## src/rtl/csr_access_ctrl.sv

```systemverilog
// CSR access controller: arbitrates core/debug CSR requests (debug first) and runs
// each one as a read-modify-write with a 4-cycle sequence IDLE -> READ -> WRITE -> RESP.
`ifndef WORD_SIZE
`define WORD_SIZE 32
`endif

module csr_access_ctrl #(
    parameter int WIDTH    = `WORD_SIZE,
    parameter int RO_CHECK = 1
) (
    input  logic             i_clk,
    input  logic             i_rstn,
    input  logic             i_core_valid,
    output logic             o_core_ready,
    input  logic [11:0]      i_core_addr,
    input  logic [2:0]       i_core_funct3,
    input  logic [WIDTH-1:0] i_core_src,
    input  logic             i_core_src_zero,
    input  logic             i_dbg_valid,
    output logic             o_dbg_ready,
    input  logic [11:0]      i_dbg_addr,
    input  logic [2:0]       i_dbg_funct3,
    input  logic [WIDTH-1:0] i_dbg_src,
    input  logic             i_dbg_src_zero,
    output logic [11:0]      o_csr_addr,
    input  logic [WIDTH-1:0] i_csr_rd,
    output logic [WIDTH-1:0] o_csr_wd,
    output logic             o_csr_en,
    output logic             o_rsp_valid,
    output logic             o_rsp_id,
    output logic [WIDTH-1:0] o_rsp_rdata,
    output logic             o_rsp_err,
    output logic [1:0]       o_fsm_state
);

    // Handshake: a request transfers on a rising edge where valid and ready are both 1;
    // ready is only ever high in IDLE, so holding valid afterwards has no effect.
    typedef enum logic [1:0] {
        S_IDLE  = 2'd0,
        S_READ  = 2'd1,
        S_WRITE = 2'd2,
        S_RESP  = 2'd3
    } state_t;

    state_t           r_state;
    state_t           w_next;
    logic [11:0]      r_addr;
    logic [2:0]       r_funct3;
    logic [WIDTH-1:0] r_src;
    logic             r_src_zero;
    logic             r_id;
    logic [WIDTH-1:0] r_old;
    logic             r_err;

    logic             w_grant_dbg;
    logic             w_grant_core;
    logic [1:0]       w_op;
    logic             w_bad_op;
    logic             w_writes;
    logic             w_illegal;
    logic [WIDTH-1:0] w_new;

    // Readies are gated by reset so they read 0 while i_rstn is low.
    assign w_grant_dbg  = i_rstn && (r_state == S_IDLE) && i_dbg_valid;
    assign w_grant_core = i_rstn && (r_state == S_IDLE) && i_core_valid && !i_dbg_valid;

    assign w_op      = r_funct3[1:0];
    assign w_bad_op  = (w_op == 2'b00);
    assign w_writes  = !w_bad_op && ((w_op == 2'b01) || !r_src_zero);
    assign w_illegal = w_bad_op ||
                       ((RO_CHECK != 0) && (r_addr[11:10] == 2'b11) && w_writes);

    always_comb begin
        w_new = '0;
        case (w_op)
            2'b01:   w_new = r_src;
            2'b10:   w_new = r_old | r_src;
            2'b11:   w_new = r_old & ~r_src;
            default: w_new = '0;
        endcase
    end

    always_ff @(posedge i_clk or negedge i_rstn) begin
        if (!i_rstn) begin
            r_state    <= S_IDLE;
            r_addr     <= '0;
            r_funct3   <= '0;
            r_src      <= '0;
            r_src_zero <= 1'b0;
            r_id       <= 1'b0;
            r_old      <= '0;
            r_err      <= 1'b0;
        end else begin
            r_state <= w_next;
            if (w_grant_dbg) begin
                r_addr     <= i_dbg_addr;
                r_funct3   <= i_dbg_funct3;
                r_src      <= i_dbg_src;
                r_src_zero <= i_dbg_src_zero;
                r_id       <= 1'b1;
            end else if (w_grant_core) begin
                r_addr     <= i_core_addr;
                r_funct3   <= i_core_funct3;
                r_src      <= i_core_src;
                r_src_zero <= i_core_src_zero;
                r_id       <= 1'b0;
            end
            if (r_state == S_READ) r_old <= i_csr_rd;
            if (r_state == S_WRITE) r_err <= w_illegal;
        end
    end

    always_comb begin
        w_next       = S_IDLE;
        o_core_ready = 1'b0;
        o_dbg_ready  = 1'b0;
        o_csr_addr   = '0;
        o_csr_wd     = '0;
        o_csr_en     = 1'b0;
        o_rsp_valid  = 1'b0;
        o_rsp_id     = 1'b0;
        o_rsp_rdata  = '0;
        o_rsp_err    = 1'b0;
        case (r_state)
            S_IDLE: begin
                o_dbg_ready  = w_grant_dbg;
                o_core_ready = w_grant_core;
                w_next       = (w_grant_dbg || w_grant_core) ? S_READ : S_IDLE;
            end
            S_READ: begin
                o_csr_addr = r_addr;
                w_next     = S_WRITE;
            end
            S_WRITE: begin
                o_csr_addr = r_addr;
                o_csr_en   = w_writes && !w_illegal;
                o_csr_wd   = (w_writes && !w_illegal) ? w_new : '0;
                w_next     = S_RESP;
            end
            S_RESP: begin
                o_csr_addr  = r_addr;
                o_rsp_valid = 1'b1;
                o_rsp_id    = r_id;
                o_rsp_err   = r_err;
                o_rsp_rdata = r_err ? '0 : r_old;
                w_next      = S_IDLE;
            end
            default: w_next = S_IDLE;
        endcase
    end

    assign o_fsm_state = r_state;

endmodule

```

## config.mk

```make
export PLATFORM = asap7
export DESIGN_NAME = csr_access_ctrl
export DESIGN_NICKNAME = d
export VERILOG_FILES = /design/src/rtl/csr_access_ctrl.sv
export SDC_FILE = /design/constraint.sdc
export NUM_CORES = 1
export LEC_CHECK = 0
export BUFFER_PORTS_ARGS = -buffer_cell BUFx2_ASAP7_75t_R
export CORE_AREA = 1.5 1.5 14.1 14.3
export CORNER = BC
export DETAILED_ROUTE_END_ITERATION = 6
export DIE_AREA = 0 0 15.6 15.8
export PLACE_DENSITY = 0.76
export SETUP_SLACK_MARGIN = 2.0
export SYNTH_ARGS = -nofsm -noshare
export SYNTH_HDL_FRONTEND = slang
export SYNTH_SLANG_ARGS = --single-unit
```

## constraint.sdc

```tcl
# times in ps, capacitances in fF
create_clock -name i_clk -period 180 [get_ports i_clk]
set_input_delay 27 -clock i_clk [delete_from_list [all_inputs] [get_ports i_clk]]
set_output_delay 27 -clock i_clk [all_outputs]
set_load 2 [all_outputs]
```

## asap7_excerpts/config.mk

```make
# Excerpt of asap7/config.mk
# A value set with ?= is a default, which the design's own settings replace.
export DONT_USE_CELLS          = *x1p*_ASAP7* *xp*_ASAP7*
export DONT_USE_CELLS          += SDF* ICG*
export IO_PLACER_H             ?= M4
export IO_PLACER_V             ?= M5
export PLACE_DENSITY ?= 0.60
export MIN_ROUTING_LAYER       ?= M2
export MIN_CLK_ROUTING_LAYER   ?= M4
export MAX_ROUTING_LAYER       ?= M7
```

## asap7_excerpts/tech.lef

```lef
# Excerpt of asap7/lef/asap7_tech_1x_201209.lef
LAYER M2
  TYPE ROUTING ;
  DIRECTION HORIZONTAL ;
  WIDTH 0.018 ;
  PITCH 0.045 0.036 ;
END M2
LAYER M3
  TYPE ROUTING ;
  DIRECTION VERTICAL ;
  PITCH 0.036 ;
  WIDTH 0.018 ;
END M3
LAYER M4
  TYPE ROUTING ;
  DIRECTION HORIZONTAL ;
  PITCH 0.048 ;
  WIDTH 0.024 ;
END M4
LAYER M5
  TYPE ROUTING ;
  DIRECTION VERTICAL ;
  PITCH 0.048 ;
  WIDTH 0.024 ;
END M5
LAYER M6
  TYPE ROUTING ;
  DIRECTION HORIZONTAL ;
  PITCH 0.064 ;
  WIDTH 0.032 ;
END M6
LAYER M7
  TYPE ROUTING ;
  DIRECTION VERTICAL ;
  PITCH 0.064 ;
  WIDTH 0.032 ;
  TYPE ROUTING ;
  DIRECTION VERTICAL ;
END M7
# Excerpt of asap7/lef/asap7sc7p5t_28_R_1x_220121a.lef
SITE asap7sc7p5t
  CLASS CORE ;
  SIZE 0.054 BY 0.270 ;
END asap7sc7p5t
```

## asap7_excerpts/setRC.tcl

```tcl
# Excerpt of asap7/setRC.tcl
# kohm/um and fF/um, for estimates until the routed wires are extracted.
set_layer_rc -layer M2 -resistance 4.62311E-02 -capacitance 1.84542E-01
set_layer_rc -layer M3 -resistance 3.63251E-02 -capacitance 1.53955E-01
set_layer_rc -layer M4 -resistance 2.03083E-02 -capacitance 1.89434E-01
set_layer_rc -layer M5 -resistance 1.93005E-02 -capacitance 1.71593E-01
set_layer_rc -layer M6 -resistance 1.18619E-02 -capacitance 1.76146E-01
set_layer_rc -layer M7 -resistance 1.25311E-02 -capacitance 1.47030E-01
set_wire_rc -signal -resistance 3.23151E-02 -capacitance 1.73323E-01
set_wire_rc -clock -resistance 5.13971E-02 -capacitance 1.44549E-01
```

## asap7_excerpts/cells.lib

```liberty
/* An excerpt, not the whole library; the values are those that the flow read. Cells: for some kinds
   of gate, the type with the most total area after synthesis (run 1). It also covers part of the
   worst setup path after synthesis (run 1). Delay tables are given for some arcs of that path, cut
   to the rows and columns near its slews and loads. Units and nominal conditions, the same in each
   file, are given once. Other cells, attributes and tables are omitted. */
/* asap7/lib/NLDM/asap7sc7p5t_INVBUF_RVT_FF_nldm_220122.lib.gz */
library (asap7sc7p5t_INVBUF_RVT_FF_nldm_211120) {
  delay_model : table_lookup;
  capacitive_load_unit (1,ff);
  leakage_power_unit : "1pW";
  time_unit : "1ps";
  voltage_unit : "1V";
  input_threshold_pct_fall : 50;
  input_threshold_pct_rise : 50;
  nom_temperature : 0;
  nom_voltage : 0.77;
  output_threshold_pct_fall : 50;
  output_threshold_pct_rise : 50;
  slew_lower_threshold_pct_fall : 10;
  slew_lower_threshold_pct_rise : 10;
  slew_upper_threshold_pct_fall : 90;
  slew_upper_threshold_pct_rise : 90;
  operating_conditions (PVT_0P77V_0C) {
    process : 1;
    temperature : 0;
    voltage : 0.77;
  }
  lu_table_template (delay_template_7x7_x1) {
    variable_1 : input_net_transition;
    variable_2 : total_output_net_capacitance;
  }
  cell (BUFx2_ASAP7_75t_R) {
    area : 0.0729;
    pin (Y) {
      direction : output;
      function : "A";
      timing () {
        related_pin : "A";
        timing_sense : positive_unate;
        timing_type : combinational;
        cell_fall (delay_template_7x7_x1) {
          index_1 ("5, 10");
          index_2 ("2.88, 5.76, 11.52, 23.04");
          values ( \
            "15.6055, 19.421, 26.363, 39.8217", \
            "17.2451, 21.0313, 27.9712, 41.4448" \
          );
        }
      }
    }
    pin (A) {
      direction : input;
      capacitance : 0.577042;
    }
  }
  cell (BUFx4f_ASAP7_75t_R) {
    area : 0.11664;
    pin (Y) {
      direction : output;
      function : "A";
      timing () {
        related_pin : "A";
        timing_sense : positive_unate;
        timing_type : combinational;
        cell_fall (delay_template_7x7_x1) {
          index_1 ("10, 20, 40");
          index_2 ("5.76, 11.52");
          values ( \
            "16.6978, 20.4654", \
            "19.7144, 23.497", \
            "24.4244, 28.3201" \
          );
        }
      }
    }
    pin (A) {
      direction : input;
      capacitance : 1.08995;
    }
  }
  cell (INVx3_ASAP7_75t_R) {
    area : 0.0729;
    pin (Y) {
      direction : output;
      function : "!A";
      timing () {
        related_pin : "A";
        timing_sense : negative_unate;
        timing_type : combinational;
        cell_rise (delay_template_7x7_x1) {
          index_1 ("10, 20");
          index_2 ("2.88, 5.76");
          values ( \
            "7.24391, 9.95335", \
            "9.47072, 13.0249" \
          );
        }
      }
    }
    pin (A) {
      direction : input;
      capacitance : 1.95945;
    }
  }
}
/* asap7/lib/NLDM/asap7sc7p5t_OA_RVT_FF_nldm_211120.lib.gz */
library (asap7sc7p5t_OA_RVT_FF_nldm_211120) {
  cell (OA211x2_ASAP7_75t_R) {
    area : 0.11664;
    leakage_power () {
      value : 109.87;
    }
    pin (Y) {
      direction : output;
      function : "(A1 * B * C) + (A2 * B * C)";
    }
    pin (A1) {
      direction : input;
      capacitance : 0.541166;
    }
    pin (A2) {
      direction : input;
      capacitance : 0.570419;
    }
    pin (B) {
      direction : input;
      capacitance : 0.437017;
    }
    pin (C) {
      direction : input;
      capacitance : 0.447261;
    }
  }
}
/* asap7/lib/NLDM/asap7sc7p5t_SIMPLE_RVT_FF_nldm_211120.lib.gz */
library (asap7sc7p5t_SIMPLE_RVT_FF_nldm_250407) {
  lu_table_template (delay_template_7x7) {
    variable_1 : input_net_transition;
    variable_2 : total_output_net_capacitance;
  }
  cell (NAND2x1_ASAP7_75t_R) {
    area : 0.08748;
    cell_leakage_power : 73.0228;
    leakage_power () {
      value : 73.0228;
    }
    pin (Y) {
      direction : output;
      function : "(!A) + (!B)";
    }
    pin (A) {
      direction : input;
      capacitance : 1.07898;
    }
    pin (B) {
      direction : input;
      capacitance : 1.08055;
    }
  }
  cell (NAND2x2_ASAP7_75t_R) {
    area : 0.1458;
    pin (Y) {
      direction : output;
      function : "(!A) + (!B)";
      timing () {
        related_pin : "A";
        timing_sense : negative_unate;
        timing_type : combinational;
        cell_fall (delay_template_7x7) {
          index_1 ("10, 20");
          index_2 ("1.44, 2.88, 5.76, 11.52");
          values ( \
            "6.47203, 8.15721, 11.1602, 17.0432", \
            "7.55502, 9.50071, 12.9205, 19.0294" \
          );
        }
      }
    }
    pin (A) {
      direction : input;
      capacitance : 2.09909;
    }
    pin (B) {
      direction : input;
      capacitance : 2.22176;
    }
  }
  cell (NOR2x1_ASAP7_75t_R) {
    area : 0.08748;
    cell_leakage_power : 45.8729;
    leakage_power () {
      value : 45.8729;
    }
    pin (Y) {
      direction : output;
      function : "(!A * !B)";
      timing () {
        related_pin : "A";
        timing_sense : negative_unate;
        timing_type : combinational;
        cell_rise (delay_template_7x7) {
          index_1 ("5, 10, 20");
          index_2 ("1.44, 2.88");
          values ( \
            "8.7756, 12.5136", \
            "10.0696, 13.8263", \
            "12.0373, 16.2116" \
          );
        }
      }
    }
    pin (A) {
      direction : input;
      capacitance : 1.08944;
    }
    pin (B) {
      direction : input;
      capacitance : 1.10419;
    }
  }
  cell (OR2x2_ASAP7_75t_R) {
    area : 0.08748;
    cell_leakage_power : 106.799;
    leakage_power () {
      value : 106.799;
    }
    pin (Y) {
      direction : output;
      function : "(A) + (B)";
    }
    pin (A) {
      direction : input;
      capacitance : 0.574119;
    }
    pin (B) {
      direction : input;
      capacitance : 0.572042;
    }
  }
  cell (OR4x1_ASAP7_75t_R) {
    area : 0.10206;
    pin (Y) {
      direction : output;
      function : "(A) + (B) + (C) + (D)";
      timing () {
        related_pin : "B";
        timing_sense : positive_unate;
        timing_type : combinational;
        cell_fall (delay_template_7x7) {
          index_1 ("10, 20");
          index_2 ("0.72, 1.44, 2.88");
          values ( \
            "24.6858, 27.5613, 32.2623", \
            "26.8262, 29.6945, 34.3977" \
          );
        }
      }
    }
    pin (A) {
      direction : input;
      capacitance : 0.65693;
    }
    pin (B) {
      direction : input;
      capacitance : 0.613645;
    }
    pin (C) {
      direction : input;
      capacitance : 0.612334;
    }
    pin (D) {
      direction : input;
      capacitance : 0.630443;
    }
  }
}
/* asap7/lib/NLDM/asap7sc7p5t_SEQ_RVT_FF_nldm_220123.lib */
library (asap7sc7p5t_SEQ_RVT_FF_nldm_220123) {
  lu_table_template (delay_template_7x7) {
    variable_1 : input_net_transition;
    variable_2 : total_output_net_capacitance;
  }
  cell (DFFASRHQNx1_ASAP7_75t_R) {
    area : 0.37908;
    leakage_power () {
      value : 190.671;
    }
    pin (QN) {
      direction : output;
      function : "IQN";
      timing () {
        related_pin : "CLK";
        timing_sense : non_unate;
        timing_type : rising_edge;
        cell_fall (delay_template_7x7) {
          index_1 ("5, 10, 20");
          index_2 ("0.72, 1.44");
          values ( \
            "36.5224, 40.4407", \
            "38.0546, 41.9779", \
            "40.8568, 44.7739" \
          );
        }
      }
    }
    pin (CLK) {
      direction : input;
      capacitance : 0.503152;
    }
    pin (D) {
      direction : input;
      capacitance : 0.623429;
    }
    pin (RESETN) {
      direction : input;
      capacitance : 0.802909;
    }
    pin (SETN) {
      direction : input;
      capacitance : 1.16446;
    }
    ff (IQN,IQNN) {
      clear : "!SETN";
      clocked_on : "CLK";
      next_state : "!D";
      preset : "!RESETN";
    }
  }
}
```

## The excerpt's cells in the synthesized netlist (run 1)

Instances and area:

| library cell | number | total area (um^2) |
|---|---|---|
| DFFASRHQNx1 | 83 | 31.464 |
| NOR2x1 | 110 | 9.623 |
| OA211x2 | 47 | 5.482 |
| NAND2x1 | 55 | 4.811 |
| OR2x2 | 48 | 4.199 |
| BUFx2 | 24 | 1.750 |
| BUFx4f | 3 | 0.350 |
| NAND2x2 | 2 | 0.292 |
| OR4x1 | 1 | 0.102 |
| INVx3 | 1 | 0.073 |
| other types (13) | 158 | 13.603 |
| total | 532 | 71.748 |

## Slew, load and delay along the worst setup path after synthesis (run 1)

OpenSTA, ideal clock, no wires.

| launch | value |
|---|---|
| path type | register to output |
| launch clock arrival | 0.0 ps |

Arcs:

| library cell | timing arc | transitions | input slew (ps) | fanout | load capacitance (fF) | arc delay (ps) |
|---|---|---|---|---|---|---|
| DFFASRHQNx1 | CLK to QN | rise to fall | 0.0 | 1 | 1.33 | 38.3 |
| BUFx6f | A to Y | fall to fall | 18.3 | 8 | 7.59 | 18.4 |
| INVx3 | A to Y | fall to rise | 10.1 | 2 | 4.10 | 8.4 |
| NAND2x2 | A to Y | rise to fall | 10.8 | 5 | 5.22 | 10.7 |
| OR4x1 | B to Y | fall to fall | 15.5 | 1 | 0.58 | 25.3 |
| BUFx2 | A to Y | fall to fall | 9.2 | 6 | 6.54 | 21.7 |
| BUFx4f | A to Y | fall to fall | 19.1 | 10 | 10.89 | 22.8 |
| NOR2x1 | A to Y | fall to rise | 17.0 | 1 | 2.00 | 13.0 |

| end of the path | value |
|---|---|
| arrival | 158.7 ps |
| data required time | 153.0 ps |
| setup slack | -5.7 ps |

==> results of run 1 <==
-- how the worst min path moves through the flow --
stage                       startpoint        endpoint  slack (ps)  cells after the start
after floorplan                 i_rstn  o_fsm_state[0]          10                      0
after global placement     i_csr_rd[2]        r_old[2]          42                      2
after detailed placement  i_csr_rd[11]       r_old[11]          42                      2
after CTS                 i_csr_rd[11]       r_old[11]         0.5                      3
after global routing      i_csr_rd[11]       r_old[11]        -0.1                      3
final                     i_csr_rd[11]       r_old[11]           2                      3
-- state kept, by name, summed over array words and instances (netlist names) --
name and cells:
r_src 32, r_funct3 2, r_id 1, r_old 32, o_fsm_state 2, r_src_zero 1
r_err 1, r_addr 12
-- synthesized netlist by cell type (all sizes together) --
| cell type | instances | area (um2) |
|---|---|---|
| NOR2 | 110 | 9.62 |
| DFFASRHQN | 83 | 31.5 |
| NAND2 | 57 | 5.10 |
| OR2 | 48 | 4.20 |
| OA211 | 47 | 5.48 |
| INV | 39 | 1.75 |
| BUF | 38 | 3.70 |
| OA21 | 35 | 3.57 |
| OR3 | 33 | 2.89 |
| AO21 | 32 | 2.80 |
| AND2 | 3 | 0.262 |
| AND3 | 1 | 0.204 |
| AOI21 | 1 | 0.117 |
| NOR3 | 1 | 0.160 |
| OAI21 | 1 | 0.117 |
| OR4 | 1 | 0.102 |
| TIEHI | 1 | 0.0437 |
| XNOR2 | 1 | 0.160 |
-- repair_timing --
action / 4_1_cts / 5_1_grt
hold endpoints to repair: 80 / 15
pin swaps: 29 / 28
setup buffers: 11 / 8
endpoints found under the setup margin: 119 / 149
hold buffers: 80 / 12
cloned: 12 / 10
resized for setup: 161 / 110
-- layout make-up --
type	count	area, um2
fill	702	40.6
multi-input combinational	372	39.8
timing repair buffer	373	34.5
sequential	83	31.5
tie	83	3.63
tap	92	2.68
inverter	39	1.82
clock buffer	14	1.65
clock inverter	1	0.0729
-- worst max-delay path, delay by kind of cell (launching register included) --
family	cells	cell delay (ps)
buffers and inverters	4	65
DFF	1	52
and+or+nand+nor	3	52
-- metal layers --
metal | global-route usage | routed length [um]
M7 | 0 | 0
M6 | 0 | 0
M5 | 0.0490 | 168
M4 | 0.0402 | 293
M3 | 0.226 | 1180
M2 | 0.207 | 701
-- stage by stage --
| stage | hold slack, ps | utilization | cell area (um2) | TNS [ps] | power [mW] |
|---|---|---|---|---|---|
| final | 1.71 | 0.740 | 116 | -5072 | 5.39 |
| after global routing | -0.148 | 0.740 | 116 | -5887 | 5.55 |
| after CTS | 0.543 | 0.692 | 108 | -4714 | 4.94 |
| after detailed placement | 41.9 | 0.599 | 93.6 | -290 | 4.06 |
| after global placement | 41.8 | 0.599 | 93.6 | -195 | 4.02 |
| after floorplan | 10.1 | - | 75.4 | 0 | 3.51 |
-- where the power goes --
group | switching [mW] | internal (mW) | total, mW
registers | 0.477 | 1.21 | 1.69
clock network | 0.233 | 0.223 | 0.456
logic | 1.42 | 1.83 | 3.25
total | 2.13 | 3.26 | 5.39
-- logic make-up (layout without fill, tap and decap cells) --
family                    after synthesis  count (layout)  synth area share
and+or+nand+nor                       254             255             0.314
other                                   1              83          0.000610
buffers and inverters                  77             427            0.0760
xor gates and xnor gates                1               1           0.00224
AOI/OAI and AO/OA                     116             116             0.168
DFF                                    83              83             0.439
==> results.txt, run 1 <==
* Yosys synthesis warning count: 1
- Unrepaired setup endpoints after global routing: yes
- Most common cell after layout, fill and taps aside: BUFx2_ASAP7_75t_R
- From bottom edge to top edge, the die measures 15.8 um.
* Post-synthesis to final-layout area growth: 61.2%
* Number of cells produced by synthesis: 532
- Routed wire length per instance: 2.22 um
- Max transition margin: 0.546
- FF-to-FF setup slack: -32 ps
- Half-perimeter wire length after detailed placement: 1.54 mm
* Number of distinct library cell variants in the gate-level netlist after synthesis: 23
- Final WL: 2.34 mm
- Clock transition at the registers of the reported paths: 19 ps
* Clk Latency, worst-skew pair: 47 ps
- The number of cells on the worst reg-to-reg path is 9.
- Clk sinks: 83
- Leakage: 73.9 nW
* Die footprint: 246 um2
- At the end of the flow, the number of nets in the layout was 1093.
- After floorplanning, the core was sized to cover 156 um2.
* Clock root cell: BUFx4_ASAP7_75t_R
- After detailed routing, the number of remaining DRC violations is 0.
- In the global route stage, overall resource usage came out at 0.107.
- The repair_antennas step left the layout with diodes totalling 0.
- Violated checks: setup timing
* Drt pass-1 iters: 4
- The min-delay analysis places its worst path in the category input pin to flip-flop.
- The mapped netlist covers 71.7 um2.
* Fraction of final layout cells with drive strength greater than 1: 0.633
* Worst setup SP type: flip-flop
- Data required time of the critical path: 153 ps
- Across the run, the number of max-cap violations was 0.
* Starting utilization of the core area: 0.459
- CP Max Fanout: 5
* Remaining antenna violation count after routing: 0
* Die outline width: 15.6 um
- The congestion estimate from routability-driven global placement came to 0.579.
- In the finished design, the share of the clock period the worst path needs comes to 1.37.
* Worst setup slack after placement: -10.3 ps
- Cell total after placement: 913
- Critical path's largest stage delay: 52 ps
* H-tree Lvls: 3
* Cell with the biggest individual delay on the critical path: DFFASRHQNx1_ASAP7_75t_R
* Final period demand of the worst path: 246 ps
* I/O Buffers: 213
* TritonCTS clock tree: built
* Element type at the critical path end: primary output
* Wire length of the first global-routing pass: 3.33 mm
- Setup violations remaining at the end of the flow were counted as 132.
- Number of clock buffers inserted by TritonCTS: 9
- The worst register-to-register path ends at r_addr[0].
* Max Buffers Root-to-Sink: 2
- Outcome: finished with violations
- Cells along the critical path: BUFx3, NOR2x1, OR4x2, BUFx6f, BUFx6f, NOR2x1, BUFx3
- For this design the ratio of total power to cell area is 46600 nW/um2.
* Final hold viol count: 0
- IR analysis of the VDD net gives a maximum drop of 12.1 mV.
* Flip-flop and latch count after synthesis: 83
* Number of vias after detailed routing: 6740
- On the final layout, the worst clock skew is 2.29 ps.
- Worst setup path endpoint: o_csr_wd[29]
- Critical R2R Launch: o_fsm_state[1]
- The count of pins over their slew limit was 0.
* Largest net degree at the start of global routing: 84
- STA puts the critical path data arrival time at 219 ps.
- The critical path in this run is classified as flip-flop to primary output.
- Highest attainable clock frequency: 4060 MHz
* Mean post-synth cell area: 0.135 um2
* Seq/Total Area, Yosys: 0.439
* Final global-route overflow total: 0
- The most critical setup path has its startpoint at r_funct3[1].
- DRT iter0 DRCs: 159
* Slew at the pin closest to its max-slew limit: 145 ps
- The finished layout holds 1057 standard cells, fillers aside.
- Commonest cells after routing, fill and taps aside: BUFx2_ASAP7_75t_R, DFFASRHQNx1_ASAP7_75t_R, TIEHIx1_ASAP7_75t_R
* Via count of the first global-routing pass: 6441
- DR vias/cell: 6.38
* Rows: 46
- Final Worst Setup Slack: -66.3 ps
- Pin placement for this block handled 216 I/O pins.
(Power assumes the default switching activity.)
==> run 2: changes to the inputs <==
ABC_AREA = 1   (was default)
CORE_AREA = 1.5 1.5 14.8 15   (was 1.5 1.5 14.1 14.3)
CTS_CLUSTER_DIAMETER = 15   (was default)
DIE_AREA = 0 0 16.3 16.5   (was 0 0 15.6 15.8)
==> run 2 against run 1 <==
  * The flow still finishes with violations (setup timing)
  * Highest routed layer unchanged
  * Sequential share of layout area is 4.1 points lower
  * Clock power hardly changed
  * Sequential power is 9% lower
  * Largest power group unchanged
  * Clock skew is 0.51 ps higher
  * Routed wire length is 23% higher
  * Cell area is 18% higher
  * Clock-buffer cell count is 1 higher
==> results.txt, run 2 <==
* Via count of the first global-routing pass: 7803 (+21%)
* Number of placed I/O pins: 216 (unchanged)
* Die span in y: 16.5 um (+4.4%)
* CP Max Fanout: 7 (+2)
* Prevailing post-synth register cell: DFFASRHQNx1_ASAP7_75t_R
- The total cell area at the placement stage came to 106 um2 (+13%).
- Setup TNS: -6319 ps (-1247 ps)
* Antenna Cells: 0 (unchanged)
- DFFASRHQNx1_ASAP7_75t_R takes more of the synthesized area than any other cell.
- The data arrival time of the critical path is 217 ps (-2 ps).
- The detail-routed via count per cell is 6.41 (+0.45%).
- The tightest slew margin relative to the limit came to 0.629 (+0.0827).
- Final Worst Setup Slack: -64.2 ps (+2.20 ps)
- Leakage: 88.1 nW (+19%)
- The first-pass iteration count of the detailed router was 4 (unchanged).
- Commonest cells after routing, fill and taps aside: BUFx2_ASAP7_75t_R, INVx1_ASAP7_75t_R, DFFASRHQNx1_ASAP7_75t_R, TIEHIx1_ASAP7_75t_R, AOI21x1_ASAP7_75t_R
- The final reports fail on setup timing.
- Leaving out fill and tap cells, the most frequent cell in the layout is BUFx2_ASAP7_75t_R.
- The share of the cycle needed by the critical path after routing is 1.36 (-0.0122).
* Proportion of power drawn by flip-flops and latches: 0.250 (-0.063)
- The pin count of the biggest net entering global routing came to 71 (-15%).
- The via count was 8160 (+21%).
- The fmax was 4100 MHz (+0.90%).
- Die outline width: 16.3 um (+4.5%)
- The routed wire length was 2.88 mm (+23%).
* Number of filler cells placed in the layout: 750 (+6.8%)
- Clk Latency, worst-skew pair: 48 ps (about the same)
* Number of distinct library cell variants in the gate-level netlist after synthesis: 23 (unchanged)
- DRT iter0 DRCs: 117 (-26%)
* Finished Core Util: 0.776 (+0.0354)
- Synth Cell Area: 81.9 um2 (+14%)
- The worst setup slack after placement came to -14.1 ps (-3.83 ps).
* Routed wire length per instance: 2.26 um (+2.0%)
- Starting utilization of the core area: 0.466 (+0.00677)
- The wire length of the first global-routing pass is 4.09 mm (+23%).
- TritonCTS built the clock tree.
- Mean post-synth cell area: 0.121 um2 (-10%)
- The register area share after synthesis was 0.384 (-0.0543).
- Die footprint: 269 um2 (+9.1%)
- Final period demand of the worst path: 244 ps (-2.20 ps)
- The final global-route overflow total is 0 (unchanged).
- The total design power was 6.11 mW (+13%).
- Clock power share: 0.075 (-0.010)
- Flip-flop and latch count after synthesis: 83 (unchanged)
- Post-layout net count: 1303 (+19%)
- Area of all placed cells without fillers: 136 um2 (+18%)
- Final setup violation count: 164 (+24%)
- P_sw: 2.63 mW (+24%)
* Unrepaired setup endpoints after global routing: yes
- The tree is rooted in a BUFx4_ASAP7_75t_R.
- The critical path is of the flip-flop to primary output type.
- The quantity of I/O buffers inserted on ports was 213 (unchanged).
- Clk sinks: 83 (unchanged)
- Most common library cells after synthesis: INVx1_ASAP7_75t_R, DFFASRHQNx1_ASAP7_75t_R, AOI21x1_ASAP7_75t_R
* Min-Delay Path Class: input pin to flip-flop
- The final weighted congestion in routability-driven placement is 0.566 (-2.3%).
* Half-perimeter wire length after detailed placement: 1.65 mm (+7.2%)
- Registers with the highest flip-flop counts: r_old: 32 flops, r_src: 32 flops, r_addr: 12 flops
* Remaining antenna violation count after routing: 0 (unchanged)
- Post-synthesis to final-layout area growth: 66.5%
- Worst hold slack across all endpoints: 1.18 ps (-0.527 ps)
- The final routed DRC violation total came to 0 (unchanged).
* Final number of max-transition violations: 0 (unchanged)
- The non-filler instance count after layout is 1274 (+21%).
- The gate count after technology mapping was 676 (+27%).
- Sorting the synthesized cells by area gives the leading types as DFFASRHQNx1_ASAP7_75t_R, AOI21x1_ASAP7_75t_R, NOR2x1_ASAP7_75t_R.
- The power density normalized to cell area was 44800 nW/um2 (-3.9%).
- Leading cell type by number of instances after synthesis: INVx1_ASAP7_75t_R
* Slew at the pin closest to its max-slew limit: 119 ps (-26.5 ps)
- Core Area: 176 um2 (+12%)
- Share of synthesized flip-flops with an asynchronous set or reset: 1.00 (unchanged)
- The count of placed standard cells including taps came to 1074 (+18%).
- The hold violation count in the final report was 0 (unchanged).
* Clock transition at the registers of the reported paths: 20 ps (about the same)
- Worst vdd ir: 12.9 mV (+6.2%)
- Switching fraction of total power: 0.431 (+0.0368)
- Count of maximum capacitance violations: 0 (unchanged)
- Element type at the critical path end: primary output
- The global-route total usage across every layer was 0.122 (+0.0155).
- H-tree Lvls: 3 (unchanged)
- The top-area cell type share of the netlist area came to 0.384 (-0.0543).
- Outcome: finished with violations
* Worst setup SP type: flip-flop
- The fraction of final layout cells with drive strength greater than 1 came to 0.493 (-0.140).
- Number of clock buffers inserted by TritonCTS: 9 (unchanged)
- The part of the total power dissipated in combinational logic is 0.676 (+0.074).
- The maximum number of buffers from clock root to sink was 2 (unchanged).
- The data required time of the worst path was 153 ps (about the same).
* Yosys synthesis warning count: 1 (unchanged)
- Cell-internal power: 3.47 mW (+6.4%)
- The worst clock skew is 2.80 ps (+0.506 ps).
- Rows: 49 (+6.5%)
[run 2: changes by cell type in the layout (fill, tap and decap cells not counted), sizes merged, moves of 34 or more]
cell | previous run | this run
OR2 | 48 | 0
AOI21 | 1 | 78
AND2 | 4 | 63
AND3 | 1 | 62
NOR2 | 110 | 70
OAI21 | 1 | 49
BUF | 387 | 461
INV | 40 | 134
OA21 | 35 | 1
OA211 | 47 | 0
[run 2: per-layer routing]
layer,part of all wire,track usage,up-vias,routed length (um)
M7,0,0,-,0
M6,0,0,0,0
M5,0.062,0.0437,0,177
M4,0.14,0.0466,154,391
M3,0.51,0.260,707,1460
M2,0.29,0.245,4310,847
M1,-,-,2989,-
[run 2: final timing paths]
path                                 to      startpoint  slack (ps)  cells past startpoint
min in group asynchronous     r_old[17]          i_rstn           3                      3
max in group asynchronous     r_old[27]          i_rstn          97                      4
hold / removal                 r_src[2]    i_dbg_src[2]           1                      4
setup reg to reg              r_addr[4]  o_fsm_state[1]         -36                      9
hold reg to reg                   r_err           r_err          48                      1
setup / recovery           o_csr_wd[10]     r_funct3[1]         -64                      5
[run 2: cell families (layout without fill, tap and decap cells)]
| kind of cell | Yosys count | in the layout | share of synthesized area |
|---|---|---|---|
| flip-flops | 83 | 83 | 0.384 |
| XOR/XNOR | 1 | 1 | 0.00196 |
| AND/OR/NAND/NOR | 252 | 252 | 0.274 |
| other | 1 | 83 | 0.000534 |
| AO/OA/AOI/OAI | 162 | 162 | 0.220 |
| buffers and inverters | 177 | 595 | 0.120 |
[run 2: cell type report]
cell class	instances	area [um2]	area share
clock buffer	15	1.62	0.0119
clock inverter	1	0.0729	0.000535
inverter	133	5.93	0.0435
multi-input combinational	415	45.9	0.337
sequential	83	31.5	0.231
tap	98	2.86	0.0210
tie	83	3.63	0.0266
timing repair buffer	446	44.8	0.329
[run 2: worst max-delay path, stage by stage, from the launching register on]
cell	delay (ps)
DFFASRHQNx1_ASAP7_75t_R	53
AND2x2_ASAP7_75t_R	22
OR4x2_ASAP7_75t_R	41
BUFx6f_ASAP7_75t_R	25
NOR2x2_ASAP7_75t_R	9
BUFx3_ASAP7_75t_R	14
[run 2: timing repair]
action / in CTS / in global routing
resized for setup: 239 / 107
hold endpoints to repair: 92 / 4
hold buffers: 123 / 4
pin swaps: 36 / 51
setup buffers: 25 / 18
cloned: 20 / 6
setup endpoints to repair: 154 / 164
[run 2: power by group through the flow]
| stage | clock network [mW] | logic [mW] | registers [mW] |
|---|---|---|---|
| after detailed placement | 0 | 3.05 | 1.49 |
| after CTS | 0.454 | 3.81 | 1.49 |
| after global routing | 0.473 | 4.26 | 1.54 |
| final | 0.455 | 4.12 | 1.53 |
| after global placement | 0 | 3.03 | 1.48 |
| after floorplan | 0 | 2.32 | 1.47 |
==> run 3: changes to the inputs <==
ABC_AREA = 0   (was 1)
CORE_AREA = 1.5 1.5 14.1 14.3   (was 1.5 1.5 14.8 15)
DIE_AREA = 0 0 15.6 15.8   (was 0 0 16.3 16.5)
GPL_TIMING_DRIVEN = 0   (was default)
==> run 3 against run 2 <==
  * Critical endpoint is now o_csr_wd[18]
  * Sequential share of layout area grew 3.5 points
  * Critical path depth rose by 1
  * Highest routed layer unchanged
  * Via count decreased by 18%
  * Clock skew shrank 0.30 ps
  * Core utilization decreased by 1.8 points
  * Non-clock buffer count shrank 66
  * Largest cell class unchanged
  * Die area down 8.4%
  * Total power shrank 9.2%
  * The run still ends with setup timing unresolved
==> results.txt, run 3 (synthesized netlist as in run 1, its figures left out) <==
- The run finished, with violations left.
- The final reports fail on setup timing.
- The highest fanout seen on the critical path came to 6 (-1).
* Sequential cell area: 31.5 um2 (unchanged)
- Final global-route overflow total: 0 (unchanged)
* Max transition margin: 0.288 (-0.341)
- The min-delay analysis places its worst path in the category input pin to flip-flop.
- Number of filler cells placed in the layout: 745 (-0.67%)
- Final estimated routing congestion in global placement: 0.575 (+1.7%)
* Data required time of the critical path: 153 ps (about the same)
* Die span in y: 15.8 um (-4.2%)
- Final Skew: 2.49 ps (-0.304 ps)
* Critical R2R Launch: o_fsm_state[1]
- Worst setup slack after placement: -126 ps (-112 ps)
- Half-perimeter wire length after detailed placement: 1.55 mm (-5.7%)
- Clk Latency, worst-skew pair: 47 ps (about the same)
* Gr usage total: 0.105 (-0.0175)
- Highest attainable clock frequency: 4140 MHz (+1.2%)
- Registers with the highest flip-flop counts: r_old: 32 flops, r_src: 32 flops, r_addr: 12 flops
* Final setup violation count: 139 (-15%)
- The worst-case register-to-register setup slack is -31 ps (+5 ps).
- Final number of max-transition violations: 0 (unchanged)
- Leakage: 78.7 nW (-11%)
- Number of placed I/O pins: 216 (unchanged)
* Routed wire length per instance: 2.16 um (-4.3%)
* Count of maximum capacitance violations: 0 (unchanged)
* Period utilisation layout: 1.34 (-0.0155)
- Die footprint: 246 um2 (-8.4%)
- The worst hold path terminates at r_old[2].
- The maximum number of buffers from clock root to sink is 2 (unchanged).
* Largest net degree at the start of global routing: 55 (-23%)
- The data arrival time of the critical path came to 214 ps (-3 ps).
- The worst hold-check slack came to 2.55 ps (+1.37 ps).
- The delay of the slowest cell on the worst path is 56 ps (+3 ps).
- The final worst-path setup slack was -61.4 ps (+2.79 ps).
- Power per Cell Area: 46900 nW/um2 (+4.6%)
- Post-route DRC violation count: 0 (unchanged)
- Rows: 46 (-6.1%)
- The wire length of the first global-routing pass was 3.26 mm (-20%).
- Die outline width: 15.6 um (-4.3%)
- Post-synthesis to final-layout area growth: 64.9%
- The hold violation count in the final report came to 0 (unchanged).
- The cell count of the worst reg-to-reg path was 10 (+1).
- Post-layout net count: 1100 (-16%)
- Setup repair after global routing could not meet its margin everywhere.
- Core Area: 156 um2 (-11%)
- The endpoint identified for the worst register-to-register timing path is r_src[18].
- Via count of the first global-routing pass: 6438 (-17%)
- Cells along the critical path: NOR2x1, OR4x1, BUFx6f, BUFx6f, NOR2x1, BUFx3
- Area taken by multi-input logic gates: 39.3 um2 (-14%)
* Crit path kind: flip-flop to primary output
* Final WL: 2.30 mm (-20%)
- Worst vdd ir: 12.7 mV (-1.3%)
* Most common cell after layout, fill and taps aside: BUFx2_ASAP7_75t_R
* Slew at the pin closest to its max-slew limit: 228 ps (+109 ps)
- The quantity of I/O buffers inserted on ports came to 213 (unchanged).
* Antenna Cells: 0 (unchanged)
- In this run the clock root is driven by a BUFx4_ASAP7_75t_R.
- In this run the most critical hold path is launched from i_csr_rd[2].
- DRT iter0 DRCs: 115 (-1.7%)
- Number of clock buffers inserted by TritonCTS: 9 (unchanged)
- Clock transition at the registers of the reported paths: 19 ps (about the same)
- The first-pass iteration count of the detailed router was 4 (unchanged).
- In the layout the commonest cells are BUFx2_ASAP7_75t_R, DFFASRHQNx1_ASAP7_75t_R, TIEHIx1_ASAP7_75t_R.
- The starting density of the core came to 0.459 (-0.00677).
* TritonCTS clock tree: built
* Cell with the biggest individual delay on the critical path: DFFASRHQNx1_ASAP7_75t_R
- Remaining antenna violation count after routing: 0 (unchanged)
- Clk sinks: 83 (unchanged)
* Worst Hold Path Cells: 3 (-1)
- Fraction of final layout cells with drive strength greater than 1: 0.626 (+0.133)
- The via count is 6693 (-18%).
- Element type at the critical path end: primary output
- Worst setup SP type: flip-flop
* H-tree Lvls: 3 (unchanged)
- The minimum clock period after layout is 241 ps (-2.79 ps).
- The detail-routed via count per cell is 6.30 (-1.7%).
[run 3: cell types whose count changed in the layout (fill, tap and decap cells not counted), moves of 19 or more]
cell                 previous run  this run
INVx1_ASAP7_75t_R             130        35
AOI21x1_ASAP7_75t_R            78         1
AND3x1_ASAP7_75t_R             62         0
BUFx2_ASAP7_75t_R             280       225
OAI21x1_ASAP7_75t_R            49         1
OR2x2_ASAP7_75t_R               0        48
OA211x2_ASAP7_75t_R             0        47
AND2x4_ASAP7_75t_R             43         2
OA21x2_ASAP7_75t_R              1        35
OR3x1_ASAP7_75t_R               0        33
NOR2x2_ASAP7_75t_R             40        70
AND2x2_ASAP7_75t_R             20         1
[run 3: what timing repair did]
item                                    CTS  global route
gates cloned                              6             7
endpoints found under the hold margin    89             4
pin swaps                                11            11
hold buffers                             86             4
endpoints found under the setup margin  130           159
resized for setup                       172           151
setup buffers                            18            11
[run 3: worst max-delay path by stage]
stage | from | to | slack, ps | cells after the start
floorplan | o_fsm_state[1] | o_csr_wd[10] | 0.9 | 7
global placement | i_rstn | o_core_ready | -128 | 7
detailed placement | i_rstn | o_core_ready | -126 | 7
CTS | o_fsm_state[1] | o_csr_wd[10] | -59 | 8
global route | r_addr[10] | o_csr_wd[18] | -68 | 6
finish | r_addr[10] | o_csr_wd[18] | -61 | 6
[run 3: final cells by class]
class,instances,share of cell area
clock buffers,12,0.0105
repair buffers,343,0.266
well taps,92,0.0227
flip-flops and latches,83,0.266
clock inverters,2,0.00136
plain buffers,37,0.0549
tie cells,83,0.0307
multi-input cells,372,0.332
inverters,39,0.0159
[run 3: worst max-delay path: cells and delay by family, from the launching register on]
kind	cells	cell delay (ps)
buffers and inverters	3	51
DFF	1	56
and+or+nand+nor	3	54
[run 3: routing by layer]
metal | track usage | wire (um) | vias to the layer above
M1 | - | - | 2509
M2 | 0.216 | 752 | 3527
M3 | 0.210 | 1120 | 520
M4 | 0.0404 | 266 | 137
M5 | 0.0477 | 160 | 0
M6 | 0 | 0 | 0
M7 | 0 | 0 | -
[run 3: per-stage QoR]
step	utilization	setup TNS (ps)	instance area, um2	std cells	total power [mW]
floorplan	-	0	75.4	614	3.51
CTS	0.697	-4154	109	1043	4.89
detailed placement	0.599	-6621	93.6	919	4.02
global placement	0.599	-6691	93.6	919	3.99
global route	0.757	-6056	118	1063	5.70
finish	0.757	-5294	118	1063	5.55
[run 3: power breakdown]
group	total (mW)	leakage (nW)	switching [mW]	internal, mW
clock network	0.396	1.04	0.231	0.165
registers	1.66	9.98	0.454	1.21
logic	3.48	67.7	1.49	1.99
total	5.55	78.7	2.18	3.37
